The PDK used here is ASAP7 with modified .lib files: the timing, capacitance and power values were changed, while the .lef, .gds and wire RC files are unchanged. All results below are for the modified .lib, and differ from what the original PDK gives.

$ cat src/rtl/case_select_pipe.sv
// Two-stage valid/ready pipeline applying exact / MSB-wildcard add / MSB-wildcard
// subtract selection to a data word, with a default flag and saturating default-hit counter.
module case_select_pipe #(
    parameter int unsigned DATA_W = 4,
    parameter int unsigned SEL_W  = 2,
    parameter int unsigned STEP   = 1,
    parameter int unsigned LO_ADD = 10,
    parameter int unsigned HI_ADD = 20,
    parameter int unsigned CNT_W  = 8
) (
    input  logic              clk,
    input  logic              rst_n,
    input  logic              in_valid,
    output logic              in_ready,
    input  logic [DATA_W-1:0] in_data,
    input  logic [SEL_W-1:0]  in_sel,
    input  logic [1:0]        in_mode,
    output logic              out_valid,
    input  logic              out_ready,
    output logic [DATA_W-1:0] out_data,
    output logic              out_default,
    input  logic              cnt_clr,
    output logic [CNT_W-1:0]  default_cnt
);

    typedef enum logic [1:0] {
        MODE_EXACT = 2'd0,
        MODE_WADD  = 2'd1,
        MODE_WSUB  = 2'd2,
        MODE_RSVD  = 2'd3
    } mode_e;

    localparam logic [DATA_W-1:0] LO_OFF = DATA_W'(LO_ADD);
    localparam logic [DATA_W-1:0] HI_OFF = DATA_W'(HI_ADD);

    logic              r_s1_valid;
    logic [DATA_W-1:0] r_s1_data;
    logic [SEL_W-1:0]  r_s1_sel;
    mode_e             r_s1_mode;

    logic              w_stall;
    logic              w_msb;
    logic [DATA_W-1:0] w_exact_off;
    logic [DATA_W-1:0] w_res;
    logic              w_def;

    assign w_stall  = out_valid && !out_ready;
    assign in_ready = !w_stall;

    // Stage 1: capture the operand, selector and mode
    always_ff @(posedge clk or negedge rst_n) begin
        if (!rst_n) begin
            r_s1_valid <= 1'b0;
            r_s1_data  <= '0;
            r_s1_sel   <= '0;
            r_s1_mode  <= MODE_EXACT;
        end else if (!w_stall) begin
            r_s1_valid <= in_valid;
            if (in_valid) begin
                r_s1_data <= in_data;
                r_s1_sel  <= in_sel;
                r_s1_mode <= mode_e'(in_mode);
            end
        end
    end

    // Wildcard decode: any MSB value other than a clean 0 selects the high branch
    always_comb begin
        w_msb = 1'b1;
        case (r_s1_sel[SEL_W-1])
            1'b0:    w_msb = 1'b0;
            default: w_msb = 1'b1;
        endcase
    end

    assign w_exact_off = DATA_W'(32'(r_s1_sel) * STEP);

    always_comb begin
        w_res = r_s1_data;
        w_def = 1'b0;
        case (r_s1_mode)
            MODE_EXACT: begin
                if (r_s1_sel == '1) begin
                    w_def = 1'b1;
                end else begin
                    w_res = r_s1_data + w_exact_off;
                end
            end
            MODE_WADD: w_res = r_s1_data + (w_msb ? HI_OFF : LO_OFF);
            MODE_WSUB: w_res = r_s1_data - (w_msb ? DATA_W'(2) : DATA_W'(1));
            default:   w_def = 1'b1;
        endcase
    end

    // Stage 2: registered result, held while the consumer stalls
    always_ff @(posedge clk or negedge rst_n) begin
        if (!rst_n) begin
            out_valid   <= 1'b0;
            out_data    <= '0;
            out_default <= 1'b0;
        end else if (!w_stall) begin
            out_valid <= r_s1_valid;
            if (r_s1_valid) begin
                out_data    <= w_res;
                out_default <= w_def;
            end
        end
    end

    // Counts delivered default results; clear has priority
    always_ff @(posedge clk or negedge rst_n) begin
        if (!rst_n) begin
            default_cnt <= '0;
        end else if (cnt_clr) begin
            default_cnt <= '0;
        end else if (out_valid && out_ready && out_default && (default_cnt != '1)) begin
            default_cnt <= default_cnt + CNT_W'(1);
        end
    end

endmodule

$ cat config.mk
export PLATFORM = asap7
export DESIGN_NAME = case_select_pipe
export DESIGN_NICKNAME = d
export VERILOG_FILES = /design/src/rtl/case_select_pipe.sv
export SDC_FILE = /design/constraint.sdc
export NUM_CORES = 1
export LEC_CHECK = 0
export BUFFER_PORTS_ARGS = -buffer_cell BUFx2_ASAP7_75t_R
export CAP_MARGIN = 20
export CORE_MARGIN = 2
export CORE_UTILIZATION = 44
export CORNER = TC
export DETAILED_ROUTE_END_ITERATION = 8
export GPL_TIMING_DRIVEN = 1
export PLACE_DENSITY = 0.68
export SETUP_SLACK_MARGIN = 20.0
export SKIP_LAST_GASP = 1
export SLEW_MARGIN = 25
export SYNTH_ARGS = -nofsm -noshare
export SYNTH_HDL_FRONTEND = slang
export SYNTH_SLANG_ARGS = --single-unit
export TC_NLDM_LIB_FILES = /design/modified/asap7sc7p5t_AO_RVT_TT_nldm_211120.lib /design/modified/asap7sc7p5t_INVBUF_RVT_TT_nldm_220122.lib /design/modified/asap7sc7p5t_OA_RVT_TT_nldm_211120.lib /design/modified/asap7sc7p5t_SIMPLE_RVT_TT_nldm_211120.lib /design/modified/asap7sc7p5t_SEQ_RVT_TT_nldm_220123.lib
$ cat constraint.sdc
# times in ps, capacitances in fF
create_clock -name clk -period 245 [get_ports clk]
set_input_delay 12.25 -clock clk [delete_from_list [all_inputs] [get_ports clk]]
set_output_delay 12.25 -clock clk [all_outputs]
set_load 1 [all_outputs]
$ cat asap7_excerpts/config.mk
# Some lines of asap7/config.mk
# The design's config.mk overrides what is set with ?=.
export DONT_USE_CELLS          = *x1p*_ASAP7* *xp*_ASAP7*
export DONT_USE_CELLS          += SDF* ICG*
export IO_PLACER_H             ?= M4
export IO_PLACER_V             ?= M5
export PLACE_DENSITY ?= 0.60
export MIN_ROUTING_LAYER       ?= M2
export MIN_CLK_ROUTING_LAYER   ?= M4
export MAX_ROUTING_LAYER       ?= M7
$ cat asap7_excerpts/tech.lef
# Some lines of asap7/lef/asap7_tech_1x_201209.lef
LAYER M1
  TYPE ROUTING ;
  DIRECTION VERTICAL ;
  PITCH 0.036 ;
  WIDTH 0.018 ;
END M1
LAYER M2
  TYPE ROUTING ;
  DIRECTION HORIZONTAL ;
  WIDTH 0.018 ;
  PITCH 0.045 0.036 ;
END M2
LAYER M3
  TYPE ROUTING ;
  DIRECTION VERTICAL ;
  PITCH 0.036 ;
  WIDTH 0.018 ;
END M3
LAYER M4
  TYPE ROUTING ;
  DIRECTION HORIZONTAL ;
  PITCH 0.048 ;
  WIDTH 0.024 ;
END M4
LAYER M5
  TYPE ROUTING ;
  DIRECTION VERTICAL ;
  PITCH 0.048 ;
  WIDTH 0.024 ;
END M5
LAYER M6
  TYPE ROUTING ;
  DIRECTION HORIZONTAL ;
  PITCH 0.064 ;
  WIDTH 0.032 ;
END M6
LAYER M7
  TYPE ROUTING ;
  DIRECTION VERTICAL ;
  PITCH 0.064 ;
  WIDTH 0.032 ;
  TYPE ROUTING ;
  DIRECTION VERTICAL ;
END M7
# Some lines of asap7/lef/asap7sc7p5t_28_R_1x_220121a.lef
SITE asap7sc7p5t
  CLASS CORE ;
  SIZE 0.054 BY 0.270 ;
END asap7sc7p5t
$ cat asap7_excerpts/setRC.tcl
# Some lines of asap7/setRC.tcl
# Resistance in kohm and capacitance in fF, per um of wire. Final timing uses extracted values instead.
set_layer_rc -layer M2 -resistance 4.62311E-02 -capacitance 1.84542E-01
set_layer_rc -layer M3 -resistance 3.63251E-02 -capacitance 1.53955E-01
set_layer_rc -layer M4 -resistance 2.03083E-02 -capacitance 1.89434E-01
set_layer_rc -layer M5 -resistance 1.93005E-02 -capacitance 1.71593E-01
set_layer_rc -layer M6 -resistance 1.18619E-02 -capacitance 1.76146E-01
set_layer_rc -layer M7 -resistance 1.25311E-02 -capacitance 1.47030E-01
set_wire_rc -signal -resistance 3.23151E-02 -capacitance 1.73323E-01
set_wire_rc -clock -resistance 5.13971E-02 -capacitance 1.44549E-01
$ cat asap7_excerpts/modified/cells.lib
/* modified .lib (not the original values) */
/* An excerpt, not the whole library; the values are the modified ones that the flow read. Cells:
   for some kinds of gate, the type with the most instances after synthesis (run 1). Some cells of
   the worst setup path after synthesis (run 1) are included. Delay tables are given for some arcs
   of that path, cut to the rows and columns near its slews and loads. Of an arc's conditions, only
   those that set its delay on the path are kept. Further tables are examples, with their first few
   index points only. Units and nominal conditions, the same in each file, are given once.
   Everything else is left out. */
/* /design/modified/asap7sc7p5t_AO_RVT_TT_nldm_211120.lib (modified) */
library (asap7sc7p5t_AO_RVT_TT_nldm_211120) {
  delay_model : table_lookup;
  capacitive_load_unit (1,ff);
  leakage_power_unit : "1pW";
  time_unit : "1ps";
  voltage_unit : "1V";
  nom_voltage : 0.7;
  lu_table_template (delay_template_7x7_x1) {
    variable_1 : input_net_transition;
    variable_2 : total_output_net_capacitance;
  }
  cell (AO21x1_ASAP7_75t_R) {
    area : 0.08748;
    leakage_power () {
      value : 115.266;
    }
    pin (Y) {
      direction : output;
      function : "(A1 * A2) + (B)";
      max_capacitance : 46.08;
      timing () {
        related_pin : "A1";
        timing_sense : positive_unate;
        timing_type : combinational;
        cell_rise (delay_template_7x7_x1) {
          index_1 ("5, 10");
          index_2 ("0.72, 1.44");
          values ( \
            "12.4531, 14.8973", \
            "13.2806, 15.7236" \
          );
        }
      }
    }
    pin (A1) {
      direction : input;
      capacitance : 0.695031;
    }
    pin (A2) {
      direction : input;
      capacitance : 0.712525;
    }
    pin (B) {
      direction : input;
      capacitance : 0.713421;
    }
  }
}
/* /design/modified/asap7sc7p5t_INVBUF_RVT_TT_nldm_220122.lib (modified) */
library (asap7sc7p5t_INVBUF_RVT_TT_nldm_211120) {
  lu_table_template (delay_template_7x7_x1) {
    variable_1 : input_net_transition;
    variable_2 : total_output_net_capacitance;
  }
  cell (BUFx2_ASAP7_75t_R) {
    area : 0.0729;
    leakage_power () {
      value : 128.24;
    }
    pin (Y) {
      direction : output;
      function : "A";
      max_capacitance : 92.16;
      timing () {
        related_pin : "A";
        timing_sense : positive_unate;
        timing_type : combinational;
        cell_rise (delay_template_7x7_x1) {
          index_1 ("5, 10");
          index_2 ("1.44, 2.88");
          values ( \
            "9.5979, 11.477", \
            "10.6054, 12.445" \
          );
        }
      }
    }
    pin (A) {
      direction : input;
      capacitance : 0.544965;
    }
  }
  cell (INVx1_ASAP7_75t_R) {
    area : 0.04374;
    leakage_power () {
      value : 31.2069;
    }
    pin (Y) {
      direction : output;
      function : "!A";
      max_capacitance : 46.08;
      timing () {
        related_pin : "A";
        timing_sense : negative_unate;
        timing_type : combinational;
        cell_rise (delay_template_7x7_x1) {
          index_1 ("5, 10, 20");
          index_2 ("0.72, 1.44");
          values ( \
            "4.21336, 6.00316", \
            "5.30661, 7.0857", \
            "7.07185, 9.31385" \
          );
        }
      }
    }
    pin (A) {
      direction : input;
      capacitance : 0.700519;
    }
  }
}
/* /design/modified/asap7sc7p5t_OA_RVT_TT_nldm_211120.lib (modified) */
library (asap7sc7p5t_OA_RVT_TT_nldm_211120) {
  lu_table_template (delay_template_7x7_x1) {
    variable_1 : input_net_transition;
    variable_2 : total_output_net_capacitance;
  }
  cell (OA211x2_ASAP7_75t_R) {
    area : 0.11664;
    leakage_power () {
      value : 122.003;
    }
    pin (Y) {
      direction : output;
      function : "(A1 * B * C) + (A2 * B * C)";
      max_capacitance : 92.16;
      timing () {
        related_pin : "A1";
        timing_sense : positive_unate;
        timing_type : combinational;
        cell_rise (delay_template_7x7_x1) {
          index_1 ("5, 10");
          index_2 ("1.44, 2.88, 5.76");
          values ( \
            "17.453, 20.2305, 24.8679", \
            "18.3877, 21.1688, 25.8007" \
          );
        }
      }
    }
    pin (A1) {
      direction : input;
      capacitance : 0.42464;
    }
    pin (A2) {
      direction : input;
      capacitance : 0.44971;
    }
    pin (B) {
      direction : input;
      capacitance : 0.342616;
    }
    pin (C) {
      direction : input;
      capacitance : 0.351875;
    }
  }
}
/* /design/modified/asap7sc7p5t_SIMPLE_RVT_TT_nldm_211120.lib (modified) */
library (asap7sc7p5t_SIMPLE_RVT_TT_nldm_211120) {
  lu_table_template (delay_template_7x7_x1) {
    variable_1 : input_net_transition;
    variable_2 : total_output_net_capacitance;
  }
  power_lut_template (power_template_7x7_x1) {
    variable_1 : input_transition_time;
    variable_2 : total_output_net_capacitance;
  }
  cell (AND2x2_ASAP7_75t_R) {
    area : 0.08748;
    leakage_power () {
      value : 109.344;
    }
    pin (Y) {
      direction : output;
      function : "(A * B)";
      max_capacitance : 92.16;
    }
    pin (A) {
      direction : input;
      capacitance : 0.63799;
    }
    pin (B) {
      direction : input;
      capacitance : 0.694745;
    }
  }
  cell (AND5x1_ASAP7_75t_R) {
    area : 0.11664;
    pin (Y) {
      direction : output;
      function : "(A * B * C * D * E)";
      max_capacitance : 368.64;
      timing () {
        related_pin : "E";
        timing_sense : positive_unate;
        timing_type : combinational;
        cell_fall (delay_template_7x7_x1) {
          index_1 ("20, 40");
          index_2 ("5.76, 11.52");
          values ( \
            "36.5502, 51.8777", \
            "42.1968, 57.5303" \
          );
        }
      }
    }
    pin (A) {
      direction : input;
      capacitance : 0.680399;
    }
    pin (B) {
      direction : input;
      capacitance : 0.617314;
    }
    pin (C) {
      direction : input;
      capacitance : 0.616089;
    }
    pin (D) {
      direction : input;
      capacitance : 0.617988;
    }
    pin (E) {
      direction : input;
      capacitance : 0.666632;
    }
  }
  cell (FAx1_ASAP7_75t_R) {
    area : 0.20412;
    leakage_power () {
      value : 103.973;
    }
    pin (CON) {
      direction : output;
      function : "(!A * !B) + (!A * !CI) + (!B * !CI)";
      max_capacitance : 46.08;
      timing () {
        related_pin : "A";
        timing_sense : negative_unate;
        timing_type : combinational;
        cell_rise (delay_template_7x7_x1) {
          index_1 ("5, 10, 20");
          index_2 ("0.72, 1.44");
          values ( \
            "11.8519, 15.3286", \
            "12.8391, 16.349", \
            "14.6056, 18.1111" \
          );
        }
      }
    }
    pin (SN) {
      direction : output;
      function : "(A * B * !CI) + (A * !B * CI) + (!A * B * CI) + (!A * !B * !CI)";
      max_capacitance : 46.08;
    }
    pin (A) {
      direction : input;
      capacitance : 1.6808;
    }
    pin (B) {
      direction : input;
      capacitance : 1.83697;
    }
    pin (CI) {
      direction : input;
      capacitance : 1.3749;
    }
  }
  cell (NAND2x1_ASAP7_75t_R) {
    area : 0.08748;
    leakage_power () {
      value : 63.8648;
    }
    pin (Y) {
      direction : output;
      function : "(!A) + (!B)";
      max_capacitance : 46.08;
      timing () {
        related_pin : "A";
        timing_sense : negative_unate;
        timing_type : combinational;
        cell_rise (delay_template_7x7_x1) {
          index_1 ("5, 10");
          index_2 ("0.72, 1.44, 2.88");
          values ( \
            "6.4338, 8.27161, 11.8561", \
            "7.49735, 9.39548, 12.968" \
          );
        }
      }
    }
    pin (A) {
      direction : input;
      capacitance : 1.12881;
    }
    pin (B) {
      direction : input;
      capacitance : 1.12898;
    }
  }
  cell (NOR2x1_ASAP7_75t_R) {
    area : 0.08748;
    leakage_power () {
      value : 50.8789;
    }
    pin (Y) {
      direction : output;
      function : "(!A * !B)";
      max_capacitance : 46.08;
      internal_power () {
        related_pin : "B";
        rise_power (power_template_7x7_x1) {
          index_1 ("5, 10, 20");
          index_2 ("0.72, 1.44, 2.88");
          values ( \
            "0.248608, 0.253481, 0.256982", \
            "0.240727, 0.248224, 0.250303", \
            "0.235315, 0.23931, 0.243748" \
          );
        }
      }
    }
    pin (A) {
      direction : input;
      capacitance : 0.971319;
    }
    pin (B) {
      direction : input;
      capacitance : 0.986665;
    }
  }
  cell (NOR2x2_ASAP7_75t_R) {
    area : 0.1458;
    pin (Y) {
      direction : output;
      function : "(!A * !B)";
      max_capacitance : 92.16;
      timing () {
        related_pin : "B";
        timing_sense : negative_unate;
        timing_type : combinational;
        cell_rise (delay_template_7x7_x1) {
          index_1 ("10, 20");
          index_2 ("1.44, 2.88");
          values ( \
            "9.89096, 12.8734", \
            "12.4282, 16.01" \
          );
        }
      }
    }
    pin (A) {
      direction : input;
      capacitance : 1.87287;
    }
    pin (B) {
      direction : input;
      capacitance : 1.98931;
    }
  }
  cell (OR3x1_ASAP7_75t_R) {
    area : 0.08748;
    leakage_power () {
      value : 72.1141;
    }
    pin (Y) {
      direction : output;
      function : "(A) + (B) + (C)";
      max_capacitance : 46.08;
    }
    pin (A) {
      direction : input;
      capacitance : 0.692066;
    }
    pin (B) {
      direction : input;
      capacitance : 0.647083;
    }
    pin (C) {
      direction : input;
      capacitance : 0.647417;
    }
  }
  cell (OR4x2_ASAP7_75t_R) {
    area : 0.11664;
    pin (Y) {
      direction : output;
      function : "(A) + (B) + (C) + (D)";
      max_capacitance : 92.16;
      timing () {
        related_pin : "D";
        timing_sense : positive_unate;
        timing_type : combinational;
        cell_fall (delay_template_7x7_x1) {
          index_1 ("10, 20");
          index_2 ("2.88, 5.76");
          values ( \
            "41.9852, 48.0612", \
            "43.4996, 49.5871" \
          );
        }
      }
    }
    pin (A) {
      direction : input;
      capacitance : 0.695275;
    }
    pin (B) {
      direction : input;
      capacitance : 0.645345;
    }
    pin (C) {
      direction : input;
      capacitance : 0.641539;
    }
    pin (D) {
      direction : input;
      capacitance : 0.661913;
    }
  }
  cell (OR5x1_ASAP7_75t_R) {
    area : 0.11664;
    pin (Y) {
      direction : output;
      function : "(A) + (B) + (C) + (D) + (E)";
      max_capacitance : 46.08;
      timing () {
        related_pin : "E";
        timing_sense : positive_unate;
        timing_type : combinational;
        cell_fall (delay_template_7x7_x1) {
          index_1 ("10, 20, 40");
          index_2 ("0.72, 1.44");
          values ( \
            "38.1547, 41.8618", \
            "39.7001, 43.4115", \
            "42.3492, 46.0719" \
          );
        }
      }
    }
    pin (A) {
      direction : input;
      capacitance : 0.604493;
    }
    pin (B) {
      direction : input;
      capacitance : 0.54951;
    }
    pin (C) {
      direction : input;
      capacitance : 0.547567;
    }
    pin (D) {
      direction : input;
      capacitance : 0.548304;
    }
    pin (E) {
      direction : input;
      capacitance : 0.591954;
    }
  }
  cell (TIEHIx1_ASAP7_75t_R) {
    area : 0.04374;
    leakage_power () {
      value : 0.464721;
    }
    pin (H) {
      direction : output;
      function : "1";
    }
  }
  cell (XNOR2x1_ASAP7_75t_R) {
    area : 0.17496;
    pin (Y) {
      direction : output;
      function : "(A * B) + (!A * !B)";
      max_capacitance : 46.08;
      timing () {
        related_pin : "B";
        timing_sense : positive_unate;
        timing_type : combinational;
        when : "A";
        cell_fall (delay_template_7x7_x1) {
          index_1 ("5, 10, 20, 40");
          index_2 ("1.44, 2.88");
          values ( \
            "10.8902, 13.3377", \
            "11.8782, 14.3306", \
            "13.8163, 16.2621", \
            "17.0308, 19.5268" \
          );
        }
      }
    }
    pin (A) {
      direction : input;
      capacitance : 1.59554;
    }
    pin (B) {
      direction : input;
      capacitance : 1.59217;
    }
  }
  cell (XNOR2x2_ASAP7_75t_R) {
    area : 0.16038;
    leakage_power () {
      value : 229.441;
    }
    pin (Y) {
      direction : output;
      function : "(A * B) + (!A * !B)";
      max_capacitance : 92.16;
      internal_power () {
        related_pin : "B";
        when : "!A";
        rise_power (power_template_7x7_x1) {
          index_1 ("5, 10");
          index_2 ("1.44, 2.88, 5.76");
          values ( \
            "0.661083, 0.671664, 0.682062", \
            "0.655738, 0.665881, 0.675898" \
          );
        }
      }
    }
    pin (A) {
      direction : input;
      capacitance : 1.02129;
    }
    pin (B) {
      direction : input;
      capacitance : 0.987365;
    }
  }
}
/* /design/modified/asap7sc7p5t_SEQ_RVT_TT_nldm_220123.lib (modified) */
library (asap7sc7p5t_SEQ_RVT_TT_nldm_220123) {
  lu_table_template (delay_template_7x7) {
    variable_1 : input_net_transition;
    variable_2 : total_output_net_capacitance;
  }
  power_lut_template (passive_power_template_7x1) {
    variable_1 : input_transition_time;
  }
  cell (DFFASRHQNx1_ASAP7_75t_R) {
    area : 0.37908;
    leakage_power () {
      value : 256.814;
    }
    pin (QN) {
      direction : output;
      function : "IQN";
      max_capacitance : 46.08;
      timing () {
        related_pin : "CLK";
        timing_sense : non_unate;
        timing_type : rising_edge;
        cell_fall (delay_template_7x7) {
          index_1 ("5, 10");
          index_2 ("0.72, 1.44");
          values ( \
            "43.9457, 48.8317", \
            "45.3834, 50.2806" \
          );
        }
      }
    }
    pin (CLK) {
      direction : input;
      capacitance : 0.476786;
      internal_power () {
        when : "(!D * !RESETN * !SETN * !QN)";
        rise_power (passive_power_template_7x1) {
          index_1 ("5, 10");
          values ( \
            "0.202931, 0.200722" \
          );
        }
      }
    }
    pin (D) {
      direction : input;
      capacitance : 0.578529;
    }
    pin (RESETN) {
      direction : input;
      capacitance : 0.761984;
    }
    pin (SETN) {
      direction : input;
      capacitance : 1.11183;
    }
    ff (IQN,IQNN) {
      clear : "!SETN";
      clocked_on : "CLK";
      next_state : "!D";
      preset : "!RESETN";
    }
  }
}
(results with the modified .lib)
Use of the excerpt's cells after synthesis (run 1)
{"lib_cell": "DFFASRHQNx1", "count": 23, "total_area_um2": 8.719}
{"lib_cell": "INVx1", "count": 23, "total_area_um2": 1.006}
{"lib_cell": "NOR2x1", "count": 13, "total_area_um2": 1.137}
{"lib_cell": "AO21x1", "count": 12, "total_area_um2": 1.050}
{"lib_cell": "XNOR2x2", "count": 8, "total_area_um2": 1.283}
{"lib_cell": "NAND2x1", "count": 6, "total_area_um2": 0.525}
{"lib_cell": "BUFx2", "count": 6, "total_area_um2": 0.437}
{"lib_cell": "NOR2x2", "count": 5, "total_area_um2": 0.729}
{"lib_cell": "OA211x2", "count": 5, "total_area_um2": 0.583}
{"lib_cell": "AND2x2", "count": 5, "total_area_um2": 0.437}
{"lib_cell": "OR3x1", "count": 5, "total_area_um2": 0.437}
{"lib_cell": "XNOR2x1", "count": 3, "total_area_um2": 0.525}
{"lib_cell": "FAx1", "count": 2, "total_area_um2": 0.408}
{"lib_cell": "OR5x1", "count": 2, "total_area_um2": 0.233}
{"lib_cell": "AND5x1", "count": 1, "total_area_um2": 0.117}
{"lib_cell": "OR4x2", "count": 1, "total_area_um2": 0.117}
{"lib_cell": "TIEHIx1", "count": 1, "total_area_um2": 0.044}
{"lib_cell": "other types (11)", "count": 22, "total_area_um2": 2.464}
{"lib_cell": "all cells", "count": 143, "total_area_um2": 20.252}

Worst setup path after synthesis (run 1), arc by arc
OpenSTA, ideal clock, no wires.
{"block": "synth_path_start", "path_type": "register -> register", "launch_clock_arrival_ps": 0.0}
{"lib_cell": "DFFASRHQNx1", "pins": "CLK to QN", "edge_in_out": "rise to fall", "input_slew_ps": 0.0, "load_cap_fF": 1.29, "cell_delay_ps": 46.4, "out_arrival_ps": 46.4}
{"lib_cell": "OR5x1", "pins": "E to Y", "edge_in_out": "fall to fall", "input_slew_ps": 22.2, "load_cap_fF": 1.25, "cell_delay_ps": 42.7, "out_arrival_ps": 89.1}
{"lib_cell": "OR4x2", "pins": "D to Y", "edge_in_out": "fall to fall", "input_slew_ps": 16.6, "load_cap_fF": 4.74, "cell_delay_ps": 46.9, "out_arrival_ps": 136.0}
{"lib_cell": "AND5x1", "pins": "E to Y", "edge_in_out": "fall to fall", "input_slew_ps": 23.8, "load_cap_fF": 1.59, "cell_delay_ps": 26.5, "out_arrival_ps": 162.6}
{"lib_cell": "XNOR2x1", "pins": "B to Y", "edge_in_out": "fall to fall", "input_slew_ps": 12.2, "load_cap_fF": 1.98, "cell_delay_ps": 13.2, "out_arrival_ps": 175.8}
{"lib_cell": "NOR2x2", "pins": "B to Y", "edge_in_out": "fall to rise", "input_slew_ps": 10.8, "load_cap_fF": 0.58, "cell_delay_ps": 8.3, "out_arrival_ps": 184.1}
{"block": "synth_capture", "arrival_time_ps": 184.1, "t_required_ps": 229.0, "path_slack_ps": 44.9}

(results with the modified .lib)
==> results.md, run 1 <==
* H-Tree Depth at 1
* Post-synth cell types at 28
* Worst setup SP type: flip-flop
* WHS at -1.81 ps
* Switch Pwr at 0.000122 W
* Critical Path End Type: flip-flop
* Routed vias/inst at 5.46
* Fin. Hold Viols at 5
* Post-CTS Setup Inserts at 0
* Syn Inst Count at 143
* PortBufs at 27
* CP max stage cell: DFFASRHQNx1
* Max_slew headroom at 0.798
* IR drop worst, VDD at 2.50 mV
* Setup Viol. Count Final at 0
* Total wire length at 349 µm
* Clock latency on the worst-skew pair at 27 ps
* Die H at 10.8 µm
* Sw frac at 0.389
* Total Nets Final at 218
* HPWL after DPL at 291 µm
* WS Path Type: flip-flop to flip-flop
* Post-DRT Antenna Nets at 0
* Pwr/cell area at 12400 nW/µm²
* Max Cap Viol at 0
* Predominant post-synthesis flop cell: DFFASRHQNx1
* Synth warnings at 1
* Combinational power share at 0.508
* Post-DP Area at 24.3 µm²
* Cts bufs inserted at 3
* Worst path arrival time at 225 ps
* # IOs at 28
* First-pass GRT wire length at 583 µm
* DRC at 0
* DRT Pass-1 Iters at 4
* Sequential area share after synthesis at 0.431
* CP Max Fanout at 6
* Crit-path cells: OR5x1 -> OR4x2 -> AND5x1 -> XNOR2x1 -> NOR2x2
* Detailed-route via count at 1364
* Critical Path RT at 260 ps
* Initial core utilization at 0.467
* Clk root buf: BUFx2
* Mean Syn Cell Area at 0.142 µm²
* Final instance area at 25.3 µm²
* RSZ-0062 raised after global routing: false
* Reg clk slew, reported paths at 23 ps
* Core Box Area at 43.4 µm²
* Slew Viols, Final at 0
* Largest net degree at the start of global routing at 24
* Grt ovf at 0
* CTS tree: done
* Seq cells post-synth at 23
* Commonest non-fill, non-tap cell in the layout: BUFx2
* Status: complete, but fails checks
* Overall power at 0.000314 W
* Pleak at 13.7 nW
* Vias in the first global route at 1280
* Filler cells at 241
* Cell internal pwr at 0.000192 W
* Seq pwr share at 0.326
* Total track usage at 0.0387
* Fraction of layout cells with a size suffix above 1 at 0.376
* Fmax at 4780 MHz
* Total Die Area at 116 µm²
* Cell Area, Synth at 20.3 µm²
* Max incr delay on CP at 54 ps
* Clock sinks at 23
* Drt wl/cell at 1.40 µm
* Routability congestion estimate at 0.507
* Clock Skew at 2.89 ps
* Num rows at 24
* Detailed Route Iter0 Violations at 25
* Fin crit share at 0.854
* Synthesis-to-layout area growth at 24.8%
* Worst-Margin Slew at 64.7 ps
* Antenna cells at 0
* Post-route setup TNS at 0 ps
* Post-synth ARST share at 1.00
* Failing checks: negative hold slack
* Die width at 10.8 µm
* Max clock buf depth at 2
* Min Tclk post-route at 209 ps
* Most frequent cells in the layout: 40 x BUFx2, 23 x INVx1, 23 x DFFASRHQNx1, 23 x TIEHIx1, 13 x NOR2x1
* Hold Path Class: input port to asynchronous set/reset pin
* Clock power share at 0.167
## metal layers
layer,wire (µm),up-vias,share of wire,GRT usage
M7,0,-,0,0
M6,0,0,0,0
M5,16,0,0.046,0.0127
M4,43,16,0.12,0.0202
M3,166,78,0.48,0.0752
M2,122,727,0.35,0.0806
M1,-,543,-,-
## area by class of cell
type | count | area, µm² | share of cell area
Clock buffer | 3 | 0.219 | 0.00866
Clock inverter | 1 | 0.0583 | 0.00231
Inverter | 23 | 1.01 | 0.0398
Multi-Input combinational cell | 89 | 9.90 | 0.392
Sequential cell | 23 | 8.72 | 0.345
Tap cell | 48 | 1.40 | 0.0554
Tie cell | 23 | 1.01 | 0.0398
Timing Repair Buffer | 40 | 2.96 | 0.117
## through the flow
| step | std cells | utilization | worst slack (ps) |
|---|---|---|---|
| 2_1_floorplan | 165 | - | 44.9 |
| 3_3_place_gp | 236 | 0.559 | 40.7 |
| 3_5_place_dp | 236 | 0.559 | 36.0 |
| 4_1_cts | 250 | 0.582 | 35.3 |
| 5_1_grt | 250 | 0.582 | 29.0 |
| 6_report | 250 | 0.582 | 35.7 |
## critical path, delay by kind of cell (launching register included)
family / cells / cell delay, ps
simple gates: 4 / 129
flops: 1 / 54
xor+xnor: 1 / 14
## final timing paths
check	end	slack [ps]	cells after the start	from
hold / removal	r_s1_data[3]	-2	3	rst_n
hold reg to reg	out_data[1]	48	1	out_data[1]
setup / recovery	default_cnt[5]	36	5	default_cnt[3]
min in group clk	default_cnt[5]	2	2	cnt_clr
setup reg to reg	default_cnt[5]	36	5	default_cnt[3]
max in group asynchronous	r_s1_sel[0]	227	3	rst_n
## power by group through the flow
stage / combinational, W / sequential, W / clock (W)
after floorplan: 0.000128 / 0.000100 / 0
after global placement: 0.000156 / 0.000104 / 0
after detailed placement: 0.000157 / 0.000105 / 0
after CTS: 0.000161 / 0.000103 / 0.0000533
after global routing: 0.000167 / 0.000104 / 0.0000555
final: 0.000159 / 0.000102 / 0.0000523
## synthesized netlist by cell type, types with 3 or more instances
| cell | number | area (µm²) |
|---|---|---|
| AO21x1 | 12 | 1.05 |
| AND2x2 | 5 | 0.437 |
| OA211x2 | 5 | 0.583 |
| AND3x1 | 4 | 0.350 |
| DFFASRHQNx1 | 23 | 8.72 |
| OA21x2 | 5 | 0.510 |
| INVx1 | 23 | 1.01 |
| BUFx2 | 6 | 0.437 |
| NOR2x1 | 13 | 1.14 |
| OR3x1 | 5 | 0.437 |
| AOI21x1 | 3 | 0.350 |
| XNOR2x2 | 8 | 1.28 |
| NOR2x2 | 5 | 0.729 |
| XNOR2x1 | 3 | 0.525 |
| NAND2x1 | 6 | 0.525 |
## cell families (layout without fill, tap and decap cells)
logic type | Yosys count | after routing | synth area share
simple gates | 49 | 49 | 0.241
buf+inv | 30 | 67 | 0.0785
compound gates | 26 | 26 | 0.130
flops | 23 | 23 | 0.431
xor+xnor | 12 | 12 | 0.0972
fa+ha+maj | 2 | 2 | 0.0202
other cells | 1 | 23 | 0.00216
## registers in the layout, indices dropped and copies added (netlist names)
| name | flops |
|---|---|
| r_s1_sel | 2 |
| out_valid | 1 |
| r_s1_mode | 2 |
| r_s1_valid | 1 |
| out_default | 1 |
| default_cnt | 8 |
| out_data | 4 |
| r_s1_data | 4 |
## what timing repair did
action                                  in CTS  in global routing
hold endpoints to repair                    31                  0
endpoints found under the setup margin       0                  0
gates resized for setup                      0                  0
hold buffers                                10                  0
Note: power is estimated with default switching activity, not from simulation.
==> inputs of run 2 (changes only) <==
- CORE_UTILIZATION: 44 -> 32
- PLACE_DENSITY: 0.68 -> 0.53
(results with the modified .lib)
==> run 2 against run 1 <==
Against the previous run: the run now ends clean; via count grew 1.5%; worst hold slack gained 4.0 ps; sequential share of layout area shrank 1.4 points; clock power grew 69%; clock skew shrank 0.063 ps; final area grew 4.2%; sequential cell count is the same; sequential power is essentially flat; total power grew 12%; first-iteration DRC count grew 48%; global-route usage shrank 0.51 points.
==> results.md, run 2 (same netlist as run 1, synthesis figures left out) <==
* Min Tclk post-route at 208 ps
* WS Path Type: flip-flop to flip-flop
* HPWL after DPL at 299 µm
* Hold Path Class: input port to flip-flop
* Core Box Area at 59.6 µm²
* Detailed Route Iter0 Violations at 37
* Setup WS post-layout at 37.1 ps
* Grt ovf at 0
* Largest net degree at the start of global routing at 24
* Total wire length at 371 µm
* Post-CTS resize count at 0
* WHS at 2.15 ps
* RSZ-0062 raised after global routing: false
* Combinational power share at 0.454
* Worst setup SP type: flip-flop
* Commonest non-fill, non-tap cell in the layout: BUFx2
* Num rows at 28
* Cts bufs inserted at 3
* # IOs at 28
* Worst-Margin Slew at 65.0 ps
* Total track usage at 0.0335
* Slew Viols, Final at 0
* Pwr/cell area at 13300 nW/µm²
* IR drop worst, VDD at 3.19 mV
* Die H at 12.0 µm
* Final core occ at 0.442
* Hold EP: default_cnt[5]
* Clock sinks at 23
* Switch Pwr at 0.000125 W
* Total Die Area at 143 µm²
* PortBufs at 27
* Initial core utilization at 0.340
* First-pass GRT wire length at 622 µm
* Critical Path RT at 261 ps
* Worst Hold Depth at 2
* Critical Path End Type: flip-flop
* Post-DRT Antenna Nets at 0
* Reg clk slew, reported paths at 24 ps
* Detailed-route via count at 1385
* Routed vias/inst at 5.21
* Final instance area at 26.3 µm²
* Reg2Reg Setup Slack at 37 ps
* Fmax at 4810 MHz
* Seq pwr share at 0.295
* Fraction of layout cells with a size suffix above 1 at 0.400
* Fin. Hold Viols at 0
* Total Nets Final at 226
* Biggest regs: default_cnt (8), out_data (4), r_s1_data (4)
* CTS tree: done
* Most frequent cells in the layout: 49 x BUFx2, 23 x INVx1, 23 x DFFASRHQNx1, 23 x TIEHIx1, 13 x NOR2x1
* Filler cells at 308
* DRC at 0
* Max clock buf depth at 2
* R2r startpoint: r_s1_sel[1]
* Pre-CTS WS at 38.5 ps
* Pleak at 14.6 nW
* Clock power share at 0.251
* Synthesis-to-layout area growth at 30.0%
* Routed wl M3 at 182 µm
* Post-route setup TNS at 0 ps
* H-Tree Depth at 1
* Vias in the first global route at 1324
* Sw frac at 0.354
* CP Max Fanout at 7
* DRT Pass-1 Iters at 4
* Drt wl/cell at 1.39 µm
* Hold_sp: cnt_clr
* Clock latency on the worst-skew pair at 28 ps
* Worst path arrival time at 224 ps
* Max_slew headroom at 0.797
* Die width at 12.0 µm
* Clock Skew at 2.82 ps
* Max FFs per register at 8
* Fin crit share at 0.848
* Max Cap Viol at 0
* Setup Viol. Count Final at 0
* Worst R2R Path Depth at 6
* Antenna cells at 0
* Routability congestion estimate at 0.528
* Status: finished clean
* Biggest register: default_cnt
* RR Endpoint: out_data[1]
* Clk root buf: BUFx2
* Cell internal pwr at 0.000227 W
* Post-DP Area at 24.4 µm²
* Wire length on M2 at 142 µm
* M4 wire len at 32 µm
## run 2: cell types whose count changed in the layout (fill, tap and decap cells not counted), sizes merged
cell	change
INV	-1
BUF	+9
## run 2: per-layer routing
layer / global-route usage / up-vias / part of all wire
M7: 0 / - / 0
M6: 0 / 0 / 0
M5: 0.0126 / 0 / 0.038
M4: 0.0120 / 20 / 0.086
M3: 0.0650 / 60 / 0.49
M2: 0.0741 / 746 / 0.38
M1: - / 559 / -
## run 2: worst max-delay path, cell delays in order, from the launching register on
cell,delay [ps]
DFFASRHQNx1,75
INVx1,21
FAx1,30
OR3x1,25
OA21x2,11
OA211x2,24
AOI21x1,8
## run 2: area by class of cell
| type | count | area, µm² | share of cell area |
|---|---|---|---|
| Inverter | 23 | 1.01 | 0.0382 |
| Sequential cell | 23 | 8.72 | 0.331 |
| Tap cell | 56 | 1.63 | 0.0620 |
| Clock buffer | 4 | 0.539 | 0.0205 |
| Multi-Input combinational cell | 89 | 9.90 | 0.376 |
| Tie cell | 23 | 1.01 | 0.0382 |
| Timing Repair Buffer | 48 | 3.53 | 0.134 |
## run 2: how the worst max path moves through the flow
| stage | startpoint | endpoint | slack (ps) | cells past startpoint |
|---|---|---|---|---|
| after detailed placement | default_cnt[2] | default_cnt[5] | 39 | 5 |
| after CTS | default_cnt[2] | default_cnt[5] | 37 | 5 |
| after floorplan | default_cnt[4] | default_cnt[5] | 45 | 5 |
| after global routing | r_s1_sel[1] | out_data[1] | 31 | 6 |
| final | r_s1_sel[1] | out_data[1] | 37 | 6 |
| after global placement | default_cnt[2] | default_cnt[5] | 40 | 5 |
## run 2: stage by stage
step / instances / power (W)
final: 266 / 0.000352
after global placement: 243 / 0.000260
after floorplan: 165 / 0.000228
after global routing: 266 / 0.000368
after CTS: 258 / 0.000354
after detailed placement: 243 / 0.000261
## run 2: timing repair
item	4_1_cts	5_1_grt
endpoints found under the hold margin	31	8
hold buffers	11	8
setup buffers	0	0
## run 2: power by group through the flow
stage	combinational [W]	sequential (W)	clock (W)
finish	0.000160	0.000104	0.0000884
global route	0.000169	0.000105	0.0000938
CTS	0.000159	0.000104	0.0000907
detailed placement	0.000155	0.000106	0
global placement	0.000154	0.000106	0
floorplan	0.000128	0.000100	0
==> inputs of run 3 (changes only) <==
- clock period: 245 -> 207 ps (I/O delays scaled with it)
(results with the modified .lib)
==> run 3 against run 2 <==
Against the previous run: final cell count rose by 7.1%; core utilization rose by 3.5 points; final area rose by 8.0%; register-to-register slack got worse by 31 ps; clock skew rose by 0.18 ps; wire length rose by 9.2%; total power rose by 26%; clock power rose by 20%; first-iteration DRC count rose by 27%; critical endpoint is now default_cnt[2]; largest cell class unchanged; largest power group unchanged; highest routed layer unchanged.
==> results.md, run 3 (same netlist as run 1, synthesis figures left out) <==
* Antenna cells at 0
* Clock Skew at 3.00 ps
* Total wire length at 405 µm
* Total Die Area at 143 µm²
* Routed vias/inst at 5.23
* IR drop worst, VDD at 4.28 mV
* Fin crit share at 0.969
* Max_slew headroom at 0.807
* Core Box Area at 59.6 µm²
* Status: finished clean
* Fraction of layout cells with a size suffix above 1 at 0.472
* RSZ-0062 raised after global routing: true
* Synthesis-to-layout area growth at 40.4%
* Hold Path Class: input port to asynchronous set/reset pin
* PortBufs at 27
* First-pass GRT wire length at 674 µm
* Total Nets Final at 245
* Pre-CTS WS at 5.58 ps
* Clock sinks at 23
* Detailed-route via count at 1491
* Num rows at 28
* CP max stage cell: DFFASRHQNx1
* Max Cap Viol at 0
* Worst path arrival time at 217 ps
* WHS at 2.91 ps
* Max clock buf depth at 2
* Routability congestion estimate at 0.516
* Worst-Margin Slew at 61.9 ps
* Pwr/cell area at 15600 nW/µm²
* Slew Viols, Final at 0
* Largest net degree at the start of global routing at 24
* Initial core utilization at 0.340
* Clk root buf: BUFx2
* H-Tree Depth at 1
* Setup Viol. Count Final at 0
* Detailed Route Iter0 Violations at 47
* Critical Path End Type: flip-flop
* WS Path Type: flip-flop to flip-flop
* Pleak at 17.3 nW
* Critical path buffers and inverters at 1
* Grt ovf at 0
* Die width at 12.0 µm
* Vias in the first global route at 1415
* Worst setup SP type: flip-flop
* Fin. Hold Viols at 0
* Commonest non-fill, non-tap cell in the layout: BUFx2
* Setup WS post-layout at 6.32 ps
* CTS tree: done
* Critical Path RT at 224 ps
* Drt wl/cell at 1.42 µm
* CP Max Fanout at 4
* Biggest register: default_cnt
* Post-DRT Antenna Nets at 0
* Fmax at 4980 MHz
* Max FFs per register at 8
* Crit-path cells: OR5x1 -> OR4x2 -> BUFx3 -> AND4x1 -> XNOR2x1 -> NOR2x2
* Cts bufs inserted at 3
* Biggest regs: default_cnt (8), out_data (4), r_s1_data (4)
* Total track usage at 0.0367
* Die H at 12.0 µm
* Top delay family on crit path: simple AND/OR/NAND/NOR gates
* Max incr delay on CP at 54 ps
* Most frequent cells in the layout: 52 x BUFx2, 23 x DFFASRHQNx1, 23 x TIEHIx1
* Clock latency on the worst-skew pair at 28 ps
* HPWL after DPL at 309 µm
* # IOs at 28
* DRC at 0
* DRT Pass-1 Iters at 3
* Reg clk slew, reported paths at 25 ps
* Post-route setup TNS at 0 ps
* Min Tclk post-route at 201 ps
-- run 3: cell types whose count changed in the layout (fill, tap and decap cells not counted), moves of 2 or more --
cell     change
NAND2x1      -2
BUFx3       +16
NAND2x2      +2
BUFx2        +3
-- run 3: repair_timing --
item | 4_1_cts | 5_1_grt
resized for setup | 2 | 3
endpoints found under the hold margin | 36 | 0
setup buffers | 8 | 5
endpoints found under the setup margin | 9 | 14
pin swaps | 2 | 3
hold buffers | 22 | 0
-- run 3: layer usage --
metal	track usage	routed length, µm
M7	0	0
M6	0	0
M5	0.0103	13
M4	0.0154	36
M3	0.0766	199
M2	0.0757	156
-- run 3: worst register-to-register path: stages (launching register included) --
cell	delay (ps)
DFFASRHQNx1	54
OR5x1	44
OR4x2	39
BUFx3	14
AND4x1	16
XNOR2x1	14
NOR2x2	9
-- run 3: cell type report --
| class | count | area, µm² |
|---|---|---|
| fillers | 322 | 31.2 |
| multi-input cells | 89 | 10.4 |
| flip-flops and latches | 23 | 8.72 |
| repair buffers | 67 | 5.15 |
| well taps | 56 | 1.63 |
| inverters | 23 | 1.02 |
| tie cells | 23 | 1.01 |
| clock buffers | 4 | 0.539 |
-- run 3: power breakdown --
group / total, W / switching, W / internal (W) / leakage [nW]
combinational: 0.000222 / 0.0000953 / 0.000126 / 13.2
clock: 0.000106 / 0.0000450 / 0.0000611 / 0.673
sequential: 0.000116 / 0.0000163 / 0.0000999 / 3.34
-- run 3: metrics by stage --
stage / cells / total power (W) / area (µm²) / util
after floorplan: 165 / 0.000270 / 21.4 / -
after global placement: 246 / 0.000314 / 24.9 / 0.417
after detailed placement: 246 / 0.000315 / 24.9 / 0.417
after CTS: 280 / 0.000441 / 27.9 / 0.467
after global routing: 285 / 0.000462 / 28.4 / 0.477
final: 285 / 0.000444 / 28.4 / 0.477
-- run 3: path summary, 6_finish.rpt --
check	to	cells past startpoint	slack (ps)	startpoint
min in group clk	out_valid	3	4	out_ready
min reg2reg	out_data[3]	1	48	out_data[3]
max in group asynchronous	out_data[2]	4	182	rst_n
max	default_cnt[2]	6	6	default_cnt[3]
min	r_s1_valid	4	3	rst_n
max reg2reg	default_cnt[2]	6	6	default_cnt[3]
